Note: the PDK is modified. The flow below ran on IHP SG13G2 with a modified .lib file, in which the cells' delays, pin capacitances and power were randomly rescaled. The results are therefore not those of the original IHP SG13G2. The other PDK files (.lef, .gds, wire RC) are unchanged.

$ cat src/rtl/mem_stage.sv
// mem_stage: MIPS memory-access stage.
// Runs loads and stores on a req/ack data bus and holds the pipeline through
// stallreq while a transfer is in flight. It also produces the write-back
// values for the MEM/WB register.
// Optional LL/SC support is built when the LLSC_EN macro is defined. That
// build adds the llbit register and the llbit_o port.
module mem_stage (
    input  logic        clk,
    input  logic        rst,
    input  logic [5:0]  stall,
    input  logic [4:0]  mem_wd,
    input  logic [31:0] mem_wdata,
    input  logic        mem_wreg,
    input  logic        mem_whilo,
    input  logic [31:0] mem_hi,
    input  logic [31:0] mem_lo,
    input  logic [7:0]  mem_aluop,
    input  logic [31:0] mem_mem_addr,
    input  logic [31:0] mem_reg2,
    output logic [4:0]  wb_wd,
    output logic [31:0] wb_wdata,
    output logic        wb_wreg,
    output logic        wb_whilo,
    output logic [31:0] wb_hi,
    output logic [31:0] wb_lo,
    output logic        stallreq,
    output logic        bus_req,
    output logic        bus_we,
    output logic [31:0] bus_addr,
    output logic [3:0]  bus_sel,
    output logic [31:0] bus_wdata,
`ifdef LLSC_EN
    output logic        llbit_o,
`endif
    input  logic [31:0] bus_rdata,
    input  logic        bus_ack
);

    localparam int unsigned DW   = 32;
    localparam int unsigned SELW = 4;
    localparam int unsigned OPW  = 8;

    localparam logic [OPW-1:0] OP_LB  = 8'hE0;
    localparam logic [OPW-1:0] OP_LH  = 8'hE1;
    localparam logic [OPW-1:0] OP_LW  = 8'hE3;
    localparam logic [OPW-1:0] OP_LBU = 8'hE4;
    localparam logic [OPW-1:0] OP_LHU = 8'hE5;
    localparam logic [OPW-1:0] OP_SB  = 8'hE8;
    localparam logic [OPW-1:0] OP_SH  = 8'hE9;
    localparam logic [OPW-1:0] OP_SW  = 8'hEB;
`ifdef LLSC_EN
    localparam logic [OPW-1:0] OP_LL  = 8'hF0;
    localparam logic [OPW-1:0] OP_SC  = 8'hF8;
`endif

    typedef enum logic [1:0] {
        IDLE = 2'd0,
        WAIT = 2'd1,
        DONE = 2'd2
    } state_t;

    state_t          state;
    state_t          state_nxt;
    logic            is_load;
    logic            is_store;
    logic [SELW-1:0] sel_c;
    logic [DW-1:0]   st_data_c;
    logic [DW-1:0]   load_c;
    logic [DW-1:0]   rdata_q;
    logic            bus_load;
    logic            ack_take;
    logic            done_exit;
    logic [7:0]      byte_v;
    logic [15:0]     half_v;
    logic            llbit;

    // Only stall[3] (the EX/MEM hold) matters in this stage.
    logic unused_stall;
    assign unused_stall = ^{stall[5:4], stall[2:0]};

`ifdef LLSC_EN
    assign llbit_o = llbit;
`endif

    // Decode the op class, the big-endian byte enables and the replicated store data.
    always_comb begin
        is_load   = 1'b0;
        is_store  = 1'b0;
        sel_c     = '0;
        st_data_c = '0;
        case (mem_aluop)
            OP_LB, OP_LBU: begin
                is_load = 1'b1;
                case (mem_mem_addr[1:0])
                    2'b00:   sel_c = 4'b1000;
                    2'b01:   sel_c = 4'b0100;
                    2'b10:   sel_c = 4'b0010;
                    default: sel_c = 4'b0001;
                endcase
            end
            OP_LH, OP_LHU: begin
                is_load = 1'b1;
                sel_c   = mem_mem_addr[1] ? 4'b0011 : 4'b1100;
            end
            OP_LW: begin
                is_load = 1'b1;
                sel_c   = 4'b1111;
            end
            OP_SB: begin
                is_store  = 1'b1;
                st_data_c = {4{mem_reg2[7:0]}};
                case (mem_mem_addr[1:0])
                    2'b00:   sel_c = 4'b1000;
                    2'b01:   sel_c = 4'b0100;
                    2'b10:   sel_c = 4'b0010;
                    default: sel_c = 4'b0001;
                endcase
            end
            OP_SH: begin
                is_store  = 1'b1;
                st_data_c = {2{mem_reg2[15:0]}};
                sel_c     = mem_mem_addr[1] ? 4'b0011 : 4'b1100;
            end
            OP_SW: begin
                is_store  = 1'b1;
                st_data_c = mem_reg2;
                sel_c     = 4'b1111;
            end
`ifdef LLSC_EN
            OP_LL: begin
                is_load = 1'b1;
                sel_c   = 4'b1111;
            end
            OP_SC: begin
                // A failed SC never reaches the bus.
                if (llbit) begin
                    is_store  = 1'b1;
                    st_data_c = mem_reg2;
                    sel_c     = 4'b1111;
                end
            end
`endif
            default: ;
        endcase
    end

    // Pick the addressed lane out of the captured word and extend it.
    always_comb begin
        byte_v = '0;
        half_v = mem_mem_addr[1] ? rdata_q[15:0] : rdata_q[31:16];
        case (mem_mem_addr[1:0])
            2'b00:   byte_v = rdata_q[31:24];
            2'b01:   byte_v = rdata_q[23:16];
            2'b10:   byte_v = rdata_q[15:8];
            default: byte_v = rdata_q[7:0];
        endcase
        case (mem_aluop)
            OP_LB:   load_c = {{24{byte_v[7]}}, byte_v};
            OP_LBU:  load_c = {24'd0, byte_v};
            OP_LH:   load_c = {{16{half_v[15]}}, half_v};
            OP_LHU:  load_c = {16'd0, half_v};
            default: load_c = rdata_q;
        endcase
    end

    // Next-state logic plus the combinational write-back and stall outputs.
    always_comb begin
        state_nxt = state;
        stallreq  = 1'b0;
        bus_load  = 1'b0;
        ack_take  = 1'b0;
        done_exit = 1'b0;
        wb_wd     = mem_wd;
        wb_wreg   = mem_wreg;
        wb_whilo  = mem_whilo;
        wb_hi     = mem_hi;
        wb_lo     = mem_lo;
        wb_wdata  = mem_wdata;
        case (state)
            IDLE: begin
                if (is_load || is_store) begin
                    stallreq  = 1'b1;
                    bus_load  = 1'b1;
                    state_nxt = WAIT;
                end
`ifdef LLSC_EN
                else if (mem_aluop == OP_SC) begin
                    wb_wdata = '0;
                end
`endif
            end
            WAIT: begin
                stallreq = 1'b1;
                if (bus_ack) begin
                    ack_take  = 1'b1;
                    state_nxt = DONE;
                end
            end
            DONE: begin
                if (is_load) begin
                    wb_wdata = load_c;
                end
`ifdef LLSC_EN
                if (mem_aluop == OP_SC) begin
                    wb_wdata = DW'(1);
                end
`endif
                if (!stall[3]) begin
                    done_exit = 1'b1;
                    state_nxt = IDLE;
                end
            end
            default: state_nxt = IDLE;
        endcase
        if (rst) begin
            state_nxt = IDLE;
            stallreq  = 1'b0;
            wb_wd     = '0;
            wb_wreg   = 1'b0;
            wb_whilo  = 1'b0;
            wb_hi     = '0;
            wb_lo     = '0;
            wb_wdata  = '0;
        end
    end

    // State register.
    always_ff @(posedge clk) begin
        if (rst) state <= IDLE;
        else     state <= state_nxt;
    end

    // Bus request registers: loaded when an op starts, cleared when it is acknowledged.
    always_ff @(posedge clk) begin
        if (rst) begin
            bus_req   <= 1'b0;
            bus_we    <= 1'b0;
            bus_addr  <= '0;
            bus_sel   <= '0;
            bus_wdata <= '0;
        end else if (bus_load) begin
            bus_req   <= 1'b1;
            bus_we    <= is_store;
            bus_addr  <= {mem_mem_addr[31:2], 2'b00};
            bus_sel   <= sel_c;
            bus_wdata <= st_data_c;
        end else if (ack_take) begin
            bus_req   <= 1'b0;
            bus_we    <= 1'b0;
            bus_sel   <= '0;
        end
    end

    // Capture read data with the acknowledge.
    always_ff @(posedge clk) begin
        if (rst)           rdata_q <= '0;
        else if (ack_take) rdata_q <= bus_rdata;
    end

`ifdef LLSC_EN
    // Link bit: set by a completed LL, cleared by a completed successful SC.
    always_ff @(posedge clk) begin
        if (rst) begin
            llbit <= 1'b0;
        end else if (done_exit) begin
            if (mem_aluop == OP_LL)      llbit <= 1'b1;
            else if (mem_aluop == OP_SC) llbit <= 1'b0;
        end
    end
`else
    assign llbit = 1'b0;
    logic unused_llbit;
    assign unused_llbit = llbit;
`endif

endmodule

$ cat config.mk
export PLATFORM = ihp-sg13g2
export DESIGN_NAME = mem_stage
export DESIGN_NICKNAME = d
export VERILOG_FILES = /design/src/rtl/mem_stage.sv
export SDC_FILE = /design/constraint.sdc
export NUM_CORES = 1
export LEC_CHECK = 0
export BUFFER_PORTS_ARGS = -buffer_cell sg13g2_buf_2
export CORE_MARGIN = 30
export CORE_UTILIZATION = 30
export CTS_CLUSTER_DIAMETER = 60
export DETAILED_ROUTE_END_ITERATION = 10
export HOLD_SLACK_MARGIN = 0.06
export LIB_FILES = /design/modified/sg13g2_stdcell_typ_1p20V_25C.lib
export MAX_ROUTING_LAYER = Metal4
export PLACE_DENSITY = 0.55
export SLEW_MARGIN = 5
export SYNTH_ARGS = -nofsm -noshare
export SYNTH_HDL_FRONTEND = slang
export SYNTH_SLANG_ARGS = --single-unit
$ cat constraint.sdc
create_clock -name clk -period 3 [get_ports clk]
set_input_delay 0.6 -clock clk [delete_from_list [all_inputs] [get_ports clk]]
set_output_delay 0.6 -clock clk [all_outputs]
set_load 0.03 [all_outputs]
$ cat ihp-sg13g2_excerpts/config.mk
# Some lines of ihp-sg13g2/config.mk
# A value set with ?= is a default, which the design's own settings replace.
export DONT_USE_CELLS += \
sg13g2_lgcp_1 \
sg13g2_sighold \
sg13g2_slgcp_1 \
sg13g2_dfrbp_2
export IO_PLACER_V ?= Metal2
export IO_PLACER_H ?= Metal3
export CORE_MARGIN ?= 17.5
export PLACE_DENSITY ?= 0.65
export MIN_ROUTING_LAYER    ?= Metal2
export MAX_ROUTING_LAYER    ?= Metal5
$ cat ihp-sg13g2_excerpts/tech.lef
# Some lines of ihp-sg13g2/lef/sg13g2_tech.lef
LAYER Metal1
  TYPE ROUTING ;
  DIRECTION HORIZONTAL ;
  PITCH 0.42 ;
  WIDTH 0.16 ;
END Metal1
LAYER Metal2
  TYPE ROUTING ;
  DIRECTION VERTICAL ;
  PITCH 0.48 ;
  WIDTH 0.20 ;
END Metal2
LAYER Metal3
  TYPE ROUTING ;
  DIRECTION HORIZONTAL ;
  PITCH 0.42 ;
  WIDTH 0.20 ;
END Metal3
LAYER Metal4
  TYPE ROUTING ;
  DIRECTION VERTICAL ;
  PITCH 0.48 ;
  WIDTH 0.20 ;
END Metal4
LAYER Metal5
  TYPE ROUTING ;
  DIRECTION HORIZONTAL ;
  PITCH 0.42 ;
  WIDTH 0.20 ;
END Metal5
# Some lines of ihp-sg13g2/lef/sg13g2_stdcell.lef
SITE CoreSite
  CLASS CORE ;
  SIZE 0.48 BY 3.78 ;
END CoreSite
$ cat ihp-sg13g2_excerpts/setRC.tcl
# Some lines of ihp-sg13g2/setRC.tcl
# kohm/um and pF/um, for estimates until the routed wires are extracted.
set_layer_rc -layer Metal2 -resistance 2.53519E-03 -capacitance 1.69121E-04
set_layer_rc -layer Metal3 -resistance 1.54329E-03 -capacitance 1.82832E-04
set_layer_rc -layer Metal4 -resistance 6.31424E-04 -capacitance 1.66454E-04
set_layer_rc -layer Metal5 -resistance 6.84051E-04 -capacitance 8.57431E-05
set_wire_rc -signal -resistance 2.07259E-03 -capacitance 1.73072E-04
set_wire_rc -clock -resistance 2.48603E-03 -capacitance 1.44812E-04
$ cat ihp-sg13g2_excerpts/modified/cells.lib
/* modified .lib (not the original values) */
/* Excerpt of the modified library that the flow read. Cells: for some kinds of gate, the type with
   the most instances after synthesis. It also covers part of the worst setup path after layout.
   Delay tables are given for some arcs of that path, cut to the rows and columns near its slews and
   loads. Where several tables fit an arc's edges, the slowest sets its delay; tables that set no
   delay on this path are left out. The other tables are samples, cut to their first index points.
   Other cells, attributes and tables are omitted. */
/* /design/modified/sg13g2_stdcell_typ_1p20V_25C.lib (modified) */
library (sg13g2_stdcell_typ_1p20V_25C) {
  delay_model : table_lookup;
  capacitive_load_unit (1,pf);
  leakage_power_unit : "1pW";
  time_unit : "1ns";
  voltage_unit : "1V";
  input_threshold_pct_fall : 50;
  input_threshold_pct_rise : 50;
  nom_voltage : 1.2;
  output_threshold_pct_fall : 50;
  output_threshold_pct_rise : 50;
  slew_lower_threshold_pct_fall : 20;
  slew_lower_threshold_pct_rise : 20;
  slew_upper_threshold_pct_fall : 80;
  slew_upper_threshold_pct_rise : 80;
  power_lut_template (POWER_7x7ds1) {
    variable_1 : input_transition_time;
    variable_2 : total_output_net_capacitance;
  }
  lu_table_template (TIMING_DELAY_7x7ds1) {
    variable_1 : input_net_transition;
    variable_2 : total_output_net_capacitance;
  }
  power_lut_template (passive_POWER_7x1ds1) {
    variable_1 : input_transition_time;
  }
  cell (sg13g2_a21oi_1) {
    area : 9.072;
    cell_leakage_power : 68.6862;
    pin (Y) {
      direction : "output";
      function : "!((A1*A2)+B1)";
      max_capacitance : 0.3;
      timing () {
        related_pin : "B1";
        timing_sense : negative_unate;
        timing_type : combinational;
        when : "(A1 * !A2)";
        cell_rise (TIMING_DELAY_7x7ds1) {
          index_1 ("0.0186, 0.0966");
          index_2 ("0.001, 0.0234");
          values ( \
            "0.0818658, 0.329082", \
            "0.132227, 0.39427" \
          );
        }
      }
      internal_power () {
        related_pin : "B1";
        rise_power (POWER_7x7ds1) {
          index_1 ("0.0186, 0.0966, 0.174");
          index_2 ("0.001, 0.0234");
          values ( \
            "0.00123468, 0.00148102", \
            "0.00120195, 0.00134401", \
            "0.00128673, 0.00130186" \
          );
        }
      }
    }
    pin (A1) {
      direction : "input";
      capacitance : 0.00394824;
    }
    pin (A2) {
      direction : "input";
      capacitance : 0.00399483;
    }
    pin (B1) {
      direction : "input";
      capacitance : 0.00377056;
    }
  }
  cell (sg13g2_a221oi_1) {
    area : 14.5152;
    pin (Y) {
      direction : "output";
      function : "!((A1*A2)+(B1*B2)+C1)";
      max_capacitance : 0.3;
      timing () {
        related_pin : "B2";
        timing_sense : negative_unate;
        timing_type : combinational;
        when : "(A1 * !A2 * B1 * !C1)";
        cell_fall (TIMING_DELAY_7x7ds1) {
          index_1 ("0.174, 0.3294, 0.6408");
          index_2 ("0.001, 0.0234");
          values ( \
            "0.185786, 0.397243", \
            "0.239342, 0.497156", \
            "0.31339, 0.654876" \
          );
        }
      }
    }
    pin (A1) {
      direction : "input";
      capacitance : 0.00388618;
    }
    pin (A2) {
      direction : "input";
      capacitance : 0.00393324;
    }
    pin (B1) {
      direction : "input";
      capacitance : 0.00383113;
    }
    pin (B2) {
      direction : "input";
      capacitance : 0.00395697;
    }
    pin (C1) {
      direction : "input";
      capacitance : 0.00374123;
    }
  }
  cell (sg13g2_and2_1) {
    area : 9.072;
    cell_leakage_power : 71.5572;
    pin (X) {
      direction : "output";
      function : "(A*B)";
      max_capacitance : 0.3;
      timing () {
        related_pin : "A";
        timing_sense : positive_unate;
        timing_type : combinational;
        cell_rise (TIMING_DELAY_7x7ds1) {
          index_1 ("0.0186, 0.0966");
          index_2 ("0.001, 0.0234, 0.039");
          values ( \
            "0.0974573, 0.198571, 0.262814", \
            "0.144776, 0.24732, 0.311452" \
          );
        }
      }
    }
    pin (A) {
      direction : "input";
      capacitance : 0.00236458;
    }
    pin (B) {
      direction : "input";
      capacitance : 0.00235859;
    }
  }
  cell (sg13g2_buf_1) {
    area : 7.2576;
    cell_leakage_power : 54.0553;
    pin (X) {
      direction : "output";
      function : "A";
      max_capacitance : 0.3;
      timing () {
        related_pin : "A";
        timing_sense : positive_unate;
        timing_type : combinational;
        cell_fall (TIMING_DELAY_7x7ds1) {
          index_1 ("0.0186, 0.0966");
          index_2 ("0.001, 0.0234");
          values ( \
            "0.0785205, 0.160758", \
            "0.127367, 0.211783" \
          );
        }
      }
    }
    pin (A) {
      direction : "input";
      capacitance : 0.00251236;
    }
  }
  cell (sg13g2_buf_2) {
    area : 9.072;
    pin (X) {
      direction : "output";
      function : "A";
      max_capacitance : 0.6;
      timing () {
        related_pin : "A";
        timing_sense : positive_unate;
        timing_type : combinational;
        cell_fall (TIMING_DELAY_7x7ds1) {
          index_1 ("0.0966, 0.174");
          index_2 ("0.001, 0.0468");
          values ( \
            "0.14502, 0.238622", \
            "0.180561, 0.277001" \
          );
        }
      }
    }
    pin (A) {
      direction : "input";
      capacitance : 0.00290738;
    }
  }
  cell (sg13g2_dfrbpq_1) {
    area : 48.9888;
    cell_leakage_power : 449.254;
    pin (Q) {
      direction : "output";
      function : "IQ";
      max_capacitance : 0.3;
      timing () {
        related_pin : "CLK";
        timing_sense : non_unate;
        timing_type : rising_edge;
        cell_rise (TIMING_DELAY_7x7ds1) {
          index_1 ("0.0186, 0.0966, 0.174");
          index_2 ("0.001, 0.0234");
          values ( \
            "0.24541, 0.347843", \
            "0.304396, 0.407732", \
            "0.344697, 0.447843" \
          );
        }
      }
    }
    pin (CLK) {
      direction : "input";
      capacitance : 0.00274198;
      internal_power () {
        rise_power (passive_POWER_7x1ds1) {
          index_1 ("0.0186, 0.0966, 0.174");
          values ( \
            "0.00839557, 0.00810198, 0.00812204" \
          );
        }
      }
    }
    pin (D) {
      direction : "input";
      capacitance : 0.00140542;
    }
    pin (RESET_B) {
      direction : "input";
      capacitance : 0.00503579;
    }
    ff (IQ,IQN) {
      clear : "RESET_B'";
      clocked_on : "CLK";
      next_state : "D";
    }
  }
  cell (sg13g2_inv_1) {
    area : 5.4432;
    cell_leakage_power : 34.0217;
    pin (Y) {
      direction : "output";
      function : "!(A)";
      max_capacitance : 0.3;
      timing () {
        related_pin : "A";
        timing_sense : negative_unate;
        timing_type : combinational;
        cell_rise (TIMING_DELAY_7x7ds1) {
          index_1 ("0.0186, 0.0966");
          index_2 ("0.001, 0.0234");
          values ( \
            "0.0394842, 0.163002", \
            "0.0764801, 0.244568" \
          );
        }
      }
    }
    pin (A) {
      direction : "input";
      capacitance : 0.00367034;
    }
  }
  cell (sg13g2_mux2_1) {
    area : 18.144;
    cell_leakage_power : 120.706;
    pin (X) {
      direction : "output";
      function : "(!S*A0)+(S*A1)";
      max_capacitance : 0.3;
      timing () {
        related_pin : "A0";
        timing_sense : positive_unate;
        timing_type : combinational;
        cell_rise (TIMING_DELAY_7x7ds1) {
          index_1 ("0.0186, 0.0966, 0.174");
          index_2 ("0.001, 0.0234, 0.039");
          values ( \
            "0.103424, 0.195873, 0.253983", \
            "0.149915, 0.242799, 0.301036", \
            "0.181552, 0.275605, 0.334029" \
          );
        }
      }
    }
    pin (A0) {
      direction : "input";
      capacitance : 0.00339227;
    }
    pin (A1) {
      direction : "input";
      capacitance : 0.00351922;
    }
    pin (S) {
      direction : "input";
      capacitance : 0.00616138;
    }
  }
  cell (sg13g2_nand2_1) {
    area : 7.2576;
    cell_leakage_power : 37.373;
    pin (Y) {
      direction : "output";
      function : "!(A*B)";
      max_capacitance : 0.3;
      internal_power () {
        related_pin : "B";
        rise_power (POWER_7x7ds1) {
          index_1 ("0.0186, 0.0966, 0.174");
          index_2 ("0.001, 0.0234");
          values ( \
            "0.00153452, 0.00165058", \
            "0.00141451, 0.0015435", \
            "0.00150603, 0.00149498" \
          );
        }
      }
    }
    pin (A) {
      direction : "input";
      capacitance : 0.00320338;
    }
    pin (B) {
      direction : "input";
      capacitance : 0.00330571;
    }
  }
  cell (sg13g2_nand2b_2) {
    area : 14.5152;
    pin (Y) {
      direction : "output";
      function : "!(!A_N*B)";
      max_capacitance : 0.6;
      timing () {
        related_pin : "A_N";
        timing_sense : positive_unate;
        timing_type : combinational;
        cell_fall (TIMING_DELAY_7x7ds1) {
          index_1 ("0.0186, 0.0966");
          index_2 ("0.001, 0.0468, 0.078");
          values ( \
            "0.106109, 0.237174, 0.321267", \
            "0.154208, 0.285555, 0.369757" \
          );
        }
      }
    }
    pin (A_N) {
      direction : "input";
      capacitance : 0.00244164;
    }
    pin (B) {
      direction : "input";
      capacitance : 0.00623338;
    }
  }
  cell (sg13g2_nor2b_1) {
    area : 9.072;
    cell_leakage_power : 83.3651;
    pin (Y) {
      direction : "output";
      function : "!(A+!B_N)";
      max_capacitance : 0.3;
      timing () {
        related_pin : "A";
        timing_sense : negative_unate;
        timing_type : combinational;
        cell_rise (TIMING_DELAY_7x7ds1) {
          index_1 ("0.0186, 0.0966");
          index_2 ("0.001, 0.0234");
          values ( \
            "0.0558088, 0.265579", \
            "0.0920415, 0.321309" \
          );
        }
      }
    }
    pin (A) {
      direction : "input";
      capacitance : 0.00380052;
    }
    pin (B_N) {
      direction : "input";
      capacitance : 0.00294571;
    }
  }
  cell (sg13g2_o21ai_1) {
    area : 9.072;
    cell_leakage_power : 84.8488;
    pin (Y) {
      direction : "output";
      function : "!((A1+A2)*B1)";
      max_capacitance : 0.3;
      timing () {
        related_pin : "A1";
        timing_sense : negative_unate;
        timing_type : combinational;
        cell_rise (TIMING_DELAY_7x7ds1) {
          index_1 ("0.0186, 0.0966");
          index_2 ("0.001, 0.0234, 0.039");
          values ( \
            "0.0862255, 0.288479, 0.426969", \
            "0.122999, 0.330281, 0.469137" \
          );
        }
      }
    }
    pin (A1) {
      direction : "input";
      capacitance : 0.00394471;
    }
    pin (A2) {
      direction : "input";
      capacitance : 0.0039085;
    }
    pin (B1) {
      direction : "input";
      capacitance : 0.00375527;
    }
  }
  cell (sg13g2_or2_1) {
    area : 9.072;
    cell_leakage_power : 73.5328;
    pin (X) {
      direction : "output";
      function : "(A+B)";
      max_capacitance : 0.3;
      timing () {
        related_pin : "A";
        timing_sense : positive_unate;
        timing_type : combinational;
        cell_fall (TIMING_DELAY_7x7ds1) {
          index_1 ("0.0186, 0.0966, 0.174, 0.3294");
          index_2 ("0.001, 0.0234");
          values ( \
            "0.135383, 0.229769", \
            "0.178248, 0.273835", \
            "0.208189, 0.306232", \
            "0.251609, 0.354641" \
          );
        }
      }
    }
    pin (A) {
      direction : "input";
      capacitance : 0.00237;
    }
    pin (B) {
      direction : "input";
      capacitance : 0.00220524;
    }
  }
  cell (sg13g2_or4_1) {
    area : 14.5152;
    pin (X) {
      direction : "output";
      function : "(A+B+C+D)";
      max_capacitance : 0.3;
      timing () {
        related_pin : "C";
        timing_sense : positive_unate;
        timing_type : combinational;
        cell_fall (TIMING_DELAY_7x7ds1) {
          index_1 ("0.0186, 0.0966");
          index_2 ("0.001, 0.0234");
          values ( \
            "0.242707, 0.3692", \
            "0.280123, 0.407549" \
          );
        }
      }
    }
    pin (A) {
      direction : "input";
      capacitance : 0.00248434;
    }
    pin (B) {
      direction : "input";
      capacitance : 0.00239726;
    }
    pin (C) {
      direction : "input";
      capacitance : 0.00236581;
    }
    pin (D) {
      direction : "input";
      capacitance : 0.002287;
    }
  }
  cell (sg13g2_tiehi) {
    area : 7.2576;
    cell_leakage_power : 33.6783;
    pin (L_HI) {
      direction : "output";
      function : "1";
    }
  }
}
# results with the modified .lib
# The excerpt's cells in the synthesized netlist
[synth_cell_usage]
columns = ["lib_cell", "count", "area_um2"]
rows = [
  ["nand2_1", 139, 1008.8],
  ["a21oi_1", 109, 988.8],
  ["dfrbpq_1", 102, 4996.9],
  ["nor2b_1", 73, 662.3],
  ["buf_1", 49, 355.6],
  ["a221oi_1", 45, 653.2],
  ["inv_1", 32, 174.2],
  ["buf_2", 17, 154.2],
  ["mux2_1", 16, 290.3],
  ["o21ai_1", 7, 63.5],
  ["and2_1", 5, 45.4],
  ["or2_1", 4, 36.3],
  ["or4_1", 1, 14.5],
  ["tiehi", 1, 7.3],
  ["types not in the excerpt (16)", 135, 1367.0],
  ["total", 735, 10818.2],
]

# Slew, load and delay along the final worst setup path
# Extracted parasitics: loads include the wires, and delays are computed at the effective capacitance, not at the whole load.
[layout_launch]
path_kind = "input to output"
input_arrival_ns = 0.6000
[layout_path_arcs]
columns = ["lib_cell", "arc", "edge_in_out", "wire_delay_in_ns", "input_slew_ns", "output_load_pF", "cell_delay_ns"]
rows = [
  ["buf_8", "A -> X", "fall -> fall", 0.0002, 0.0003, 0.0046, 0.0828],
  ["nand2b_2", "A_N -> Y", "fall -> fall", 0.0000, 0.0251, 0.0216, 0.1686],
  ["or2_1", "A -> X", "fall -> fall", 0.0005, 0.0966, 0.0074, 0.2054],
  ["or4_1", "C -> X", "fall -> fall", 0.0001, 0.0592, 0.0117, 0.3227],
  ["buf_8", "A -> X", "fall -> fall", 0.0001, 0.1004, 0.0532, 0.1785],
  ["buf_4", "A -> X", "fall -> fall", 0.0013, 0.0543, 0.0398, 0.1587],
  ["buf_1", "A -> X", "fall -> fall", 0.0000, 0.0662, 0.0089, 0.1378],
  ["a21oi_1", "B1 -> Y", "fall -> rise", 0.0001, 0.0559, 0.0101, 0.2091],
  ["a221oi_1", "B2 -> Y", "rise -> fall", 0.0002, 0.2088, 0.0058, 0.2450],
  ["buf_2", "A -> X", "fall -> fall", 0.0001, 0.1704, 0.0354, 0.2508],
]
[layout_path_end]
t_arrival_ns = 2.5628
t_required_ns = 2.4000
path_slack_ns = -0.1628

# results with the modified .lib
==> metrics.txt <==
outcome finished, violations left; failing checks fanout limit, setup timing; pin count of the biggest net entering global routing 17; final setup skew 8.68 ps; number of global-route vias before repair 7237; number of clock buffers inserted by TritonCTS 17; post-route worst hold slack 396 ps; max-slew violation count 0; Initial Util 0.302; fmax 0.316 GHz; number of iterations in the first detailed-routing pass 6; placer's final routability congestion estimate 0.772; worst relative slew slack 0.767; Hold Buf Count CTS 0; Final Net Count 1536; xor and xnor fraction of the mapped netlist area 0; final routed wirelength across all metal layers 41.1 mm; number of top-level design ports 390; worst hold path type in -> reg; routed vias/inst 5.12; endpoints failing hold 0; FILL cells 2248; min cycle time layout 3160 ps; worst-skew pair later-pin latency 500 ps; number of design rule violations left after detail routing 0; reg-to-reg setup timing slack 800 ps; antenna violation net count after detailed routing 0; unrepaired setup endpoints after global routing yes; Worst Reg-to-Reg Cells 6; critical path launch point mem_aluop[4]; post-synth design cell area 10800 um2; Setup-failing EPs final 31; simple-gate portion of the synthesized area 0.242; average routed wire per standard cell 31.0 um; category of the most critical setup path in -> out; global-route congestion overflow total 0; type of element launching the critical path input pin; number of max-fanout violations in the final report 1; dominant combinational cell family by area after synthesis simple AND/OR/NAND/NOR gates; Die Width 250 um; count of clock tree sinks 102; global routing usage summed across all routing layers 0.117; RR Endpoint rdata_q[1]; DR vias 6793; Seq/Total Area, Yosys 0.462; Detail Placement HPWL 35.5 mm; height of the chip 250 um; leakage component of the power 740 nW; maximum level of the CTS H-tree 4; wire length of the first global-routing pass 57.2 mm; leading cell types in the layout, fill and taps excluded sg13g2_buf_2 (408), sg13g2_nand2_1 (138), sg13g2_buf_1 (111); VDD IR max 3.81 mV; clock slew at the register clock pins of the worst setup and hold paths 50 ps; total of max-cap violations 0; final cell utilization of the core 0.471; layout cell share with drive strength beyond 1 0.357; First DRT Iteration DRCs 286; Setup TNS Final -2960 ps; Worst Tran Pin Value 584 ps; final worst slack -163 ps; post-synthesis compound-gate area fraction 0.196; type of element capturing the critical path output port; multiplexer share of the synthesized area 0.0268; endpoint arrival time on the critical path 2560 ps; end of the critical path wb_wdata[19]; Warnings, synthesis 1; Total Die Area 62500 um2; maximum count of clock buffers along a single path 2; final period utilization 1.05; count of distinct cell types in the synthesized netlist 30; power per cell area 162 nW/um2; area growth from synthesis to layout 55.9%; core footprint 35800 um2; count of standard-cell rows 50; number of cells on the worst hold path 3; CTS root buffer sg13g2_buf_8; Crit Reg-Reg Startpoint state[0]; count of inserted tapcells 0; post-synthesis sequential element count 102; number of input and output port buffers inserted 382; TritonCTS clock tree done; number of cells produced by synthesis 735; antenna violations before repair 0; highest fanout seen on the critical path 8; Worst Path Required 2400 ps; commonest non-fill, non-tap cell in the layout sg13g2_buf_2; diodes inserted 0; worst slack after detailed placement -309 ps; average cell area after synthesis 14.7 um2
[where the power goes]
part	internal, mW	switching, mW	total, mW
clock network	0.511	0.446	0.958
logic	0.113	0.247	0.360
registers	1.40	0.00625	1.41
total	2.03	0.700	2.73
[sequential cells by signal, summed over array words and instances, names as in the netlist]
| register | count |
|---|---|
| bus_addr | 30 |
| rdata_q | 32 |
| bus_sel | 4 |
| bus_we | 1 |
| bus_wdata | 32 |
| bus_req | 1 |
| state | 2 |
[metrics by stage]
step | power, mW | instances | cell area, um2
after floorplan | 1.63 | 837 | 11600
after global placement | 1.79 | 1289 | 15700
after detailed placement | 1.79 | 1289 | 15700
after CTS | 2.76 | 1324 | 16700
after global routing | 2.84 | 1328 | 16900
final | 2.73 | 1328 | 16900
[cell usage after synthesis]
cell	n	area, um2
sg13g2_nor4_2	1	21.8
sg13g2_and2_1	5	45.4
sg13g2_dfrbpq_1	102	5000
sg13g2_a21oi_1	109	989
sg13g2_or4_1	1	14.5
sg13g2_tielo	1	7.26
sg13g2_buf_4	3	43.5
sg13g2_buf_8	1	23.6
sg13g2_nand2b_1	9	81.6
sg13g2_nor4_1	3	32.7
sg13g2_o21ai_1	7	63.5
sg13g2_buf_1	49	356
sg13g2_a22oi_1	29	315
sg13g2_inv_1	32	174
sg13g2_a21oi_2	2	29.0
sg13g2_a21o_1	6	76.2
sg13g2_nor3_2	3	49.0
sg13g2_or2_1	4	36.3
sg13g2_tiehi	1	7.26
sg13g2_inv_2	3	21.8
sg13g2_nand3b_1	15	191
sg13g2_mux2_1	16	290
sg13g2_nor2b_1	73	662
sg13g2_buf_2	17	154
sg13g2_nor2_1	35	254
sg13g2_a221oi_1	45	653
sg13g2_nand3_1	3	27.2
sg13g2_nor3_1	20	181
sg13g2_nand2_1	139	1010
sg13g2_or3_1	1	12.7
[worst max-delay path, cell delays in order]
cell	delay (ps)
sg13g2_buf_8	80
sg13g2_nand2b_2	170
sg13g2_or2_1	210
sg13g2_or4_1	320
sg13g2_buf_8	180
sg13g2_buf_4	160
sg13g2_buf_1	140
sg13g2_a21oi_1	210
sg13g2_a221oi_1	250
sg13g2_buf_2	250
[worst min path at each step]
stage	start	end	slack, ps
final	bus_rdata[23]	rdata_q[23]	400
after global routing	bus_rdata[24]	rdata_q[24]	350
after CTS	mem_mem_addr[5]	bus_addr[5]	360
after detailed placement	bus_addr[9]	bus_addr[9]	500
after global placement	bus_addr[14]	bus_addr[14]	490
after floorplan	rdata_q[1]	rdata_q[1]	480
[timing repair]
| action | 4_1_cts | 5_1_grt |
|---|---|---|
| hold endpoints to repair | 0 | 0 |
| gates cloned | 0 | 0 |
| pin swaps | 14 | 23 |
| setup endpoints to repair | 32 | 32 |
| setup buffers | 9 | 5 |
| gates resized for setup | 20 | 16 |
[cells by family after synthesis]
logic type	count (synthesis)
buf+inv	105
compound gates	198
other cells	2
flops	102
simple gates	312
mux	16
[final cells by class]
| class | count | area, um2 | share of cell area |
|---|---|---|---|
| inverters | 35 | 196 | 0.0116 |
| clock buffers | 27 | 840 | 0.0498 |
| multi-input cells | 526 | 5080 | 0.301 |
| flip-flops and latches | 102 | 5000 | 0.297 |
| tie cells | 104 | 755 | 0.0447 |
| repair buffers | 534 | 5000 | 0.296 |
[layer usage]
layer   wire length (um)  up-vias  GRT usage
Metal5                 0        -          -
Metal4               519        0          0
Metal3             18700       72      0.139
Metal2             22000     3050      0.206
Metal1                 -     3671          -
No activity file was read; power rests on OpenSTA's default activity.
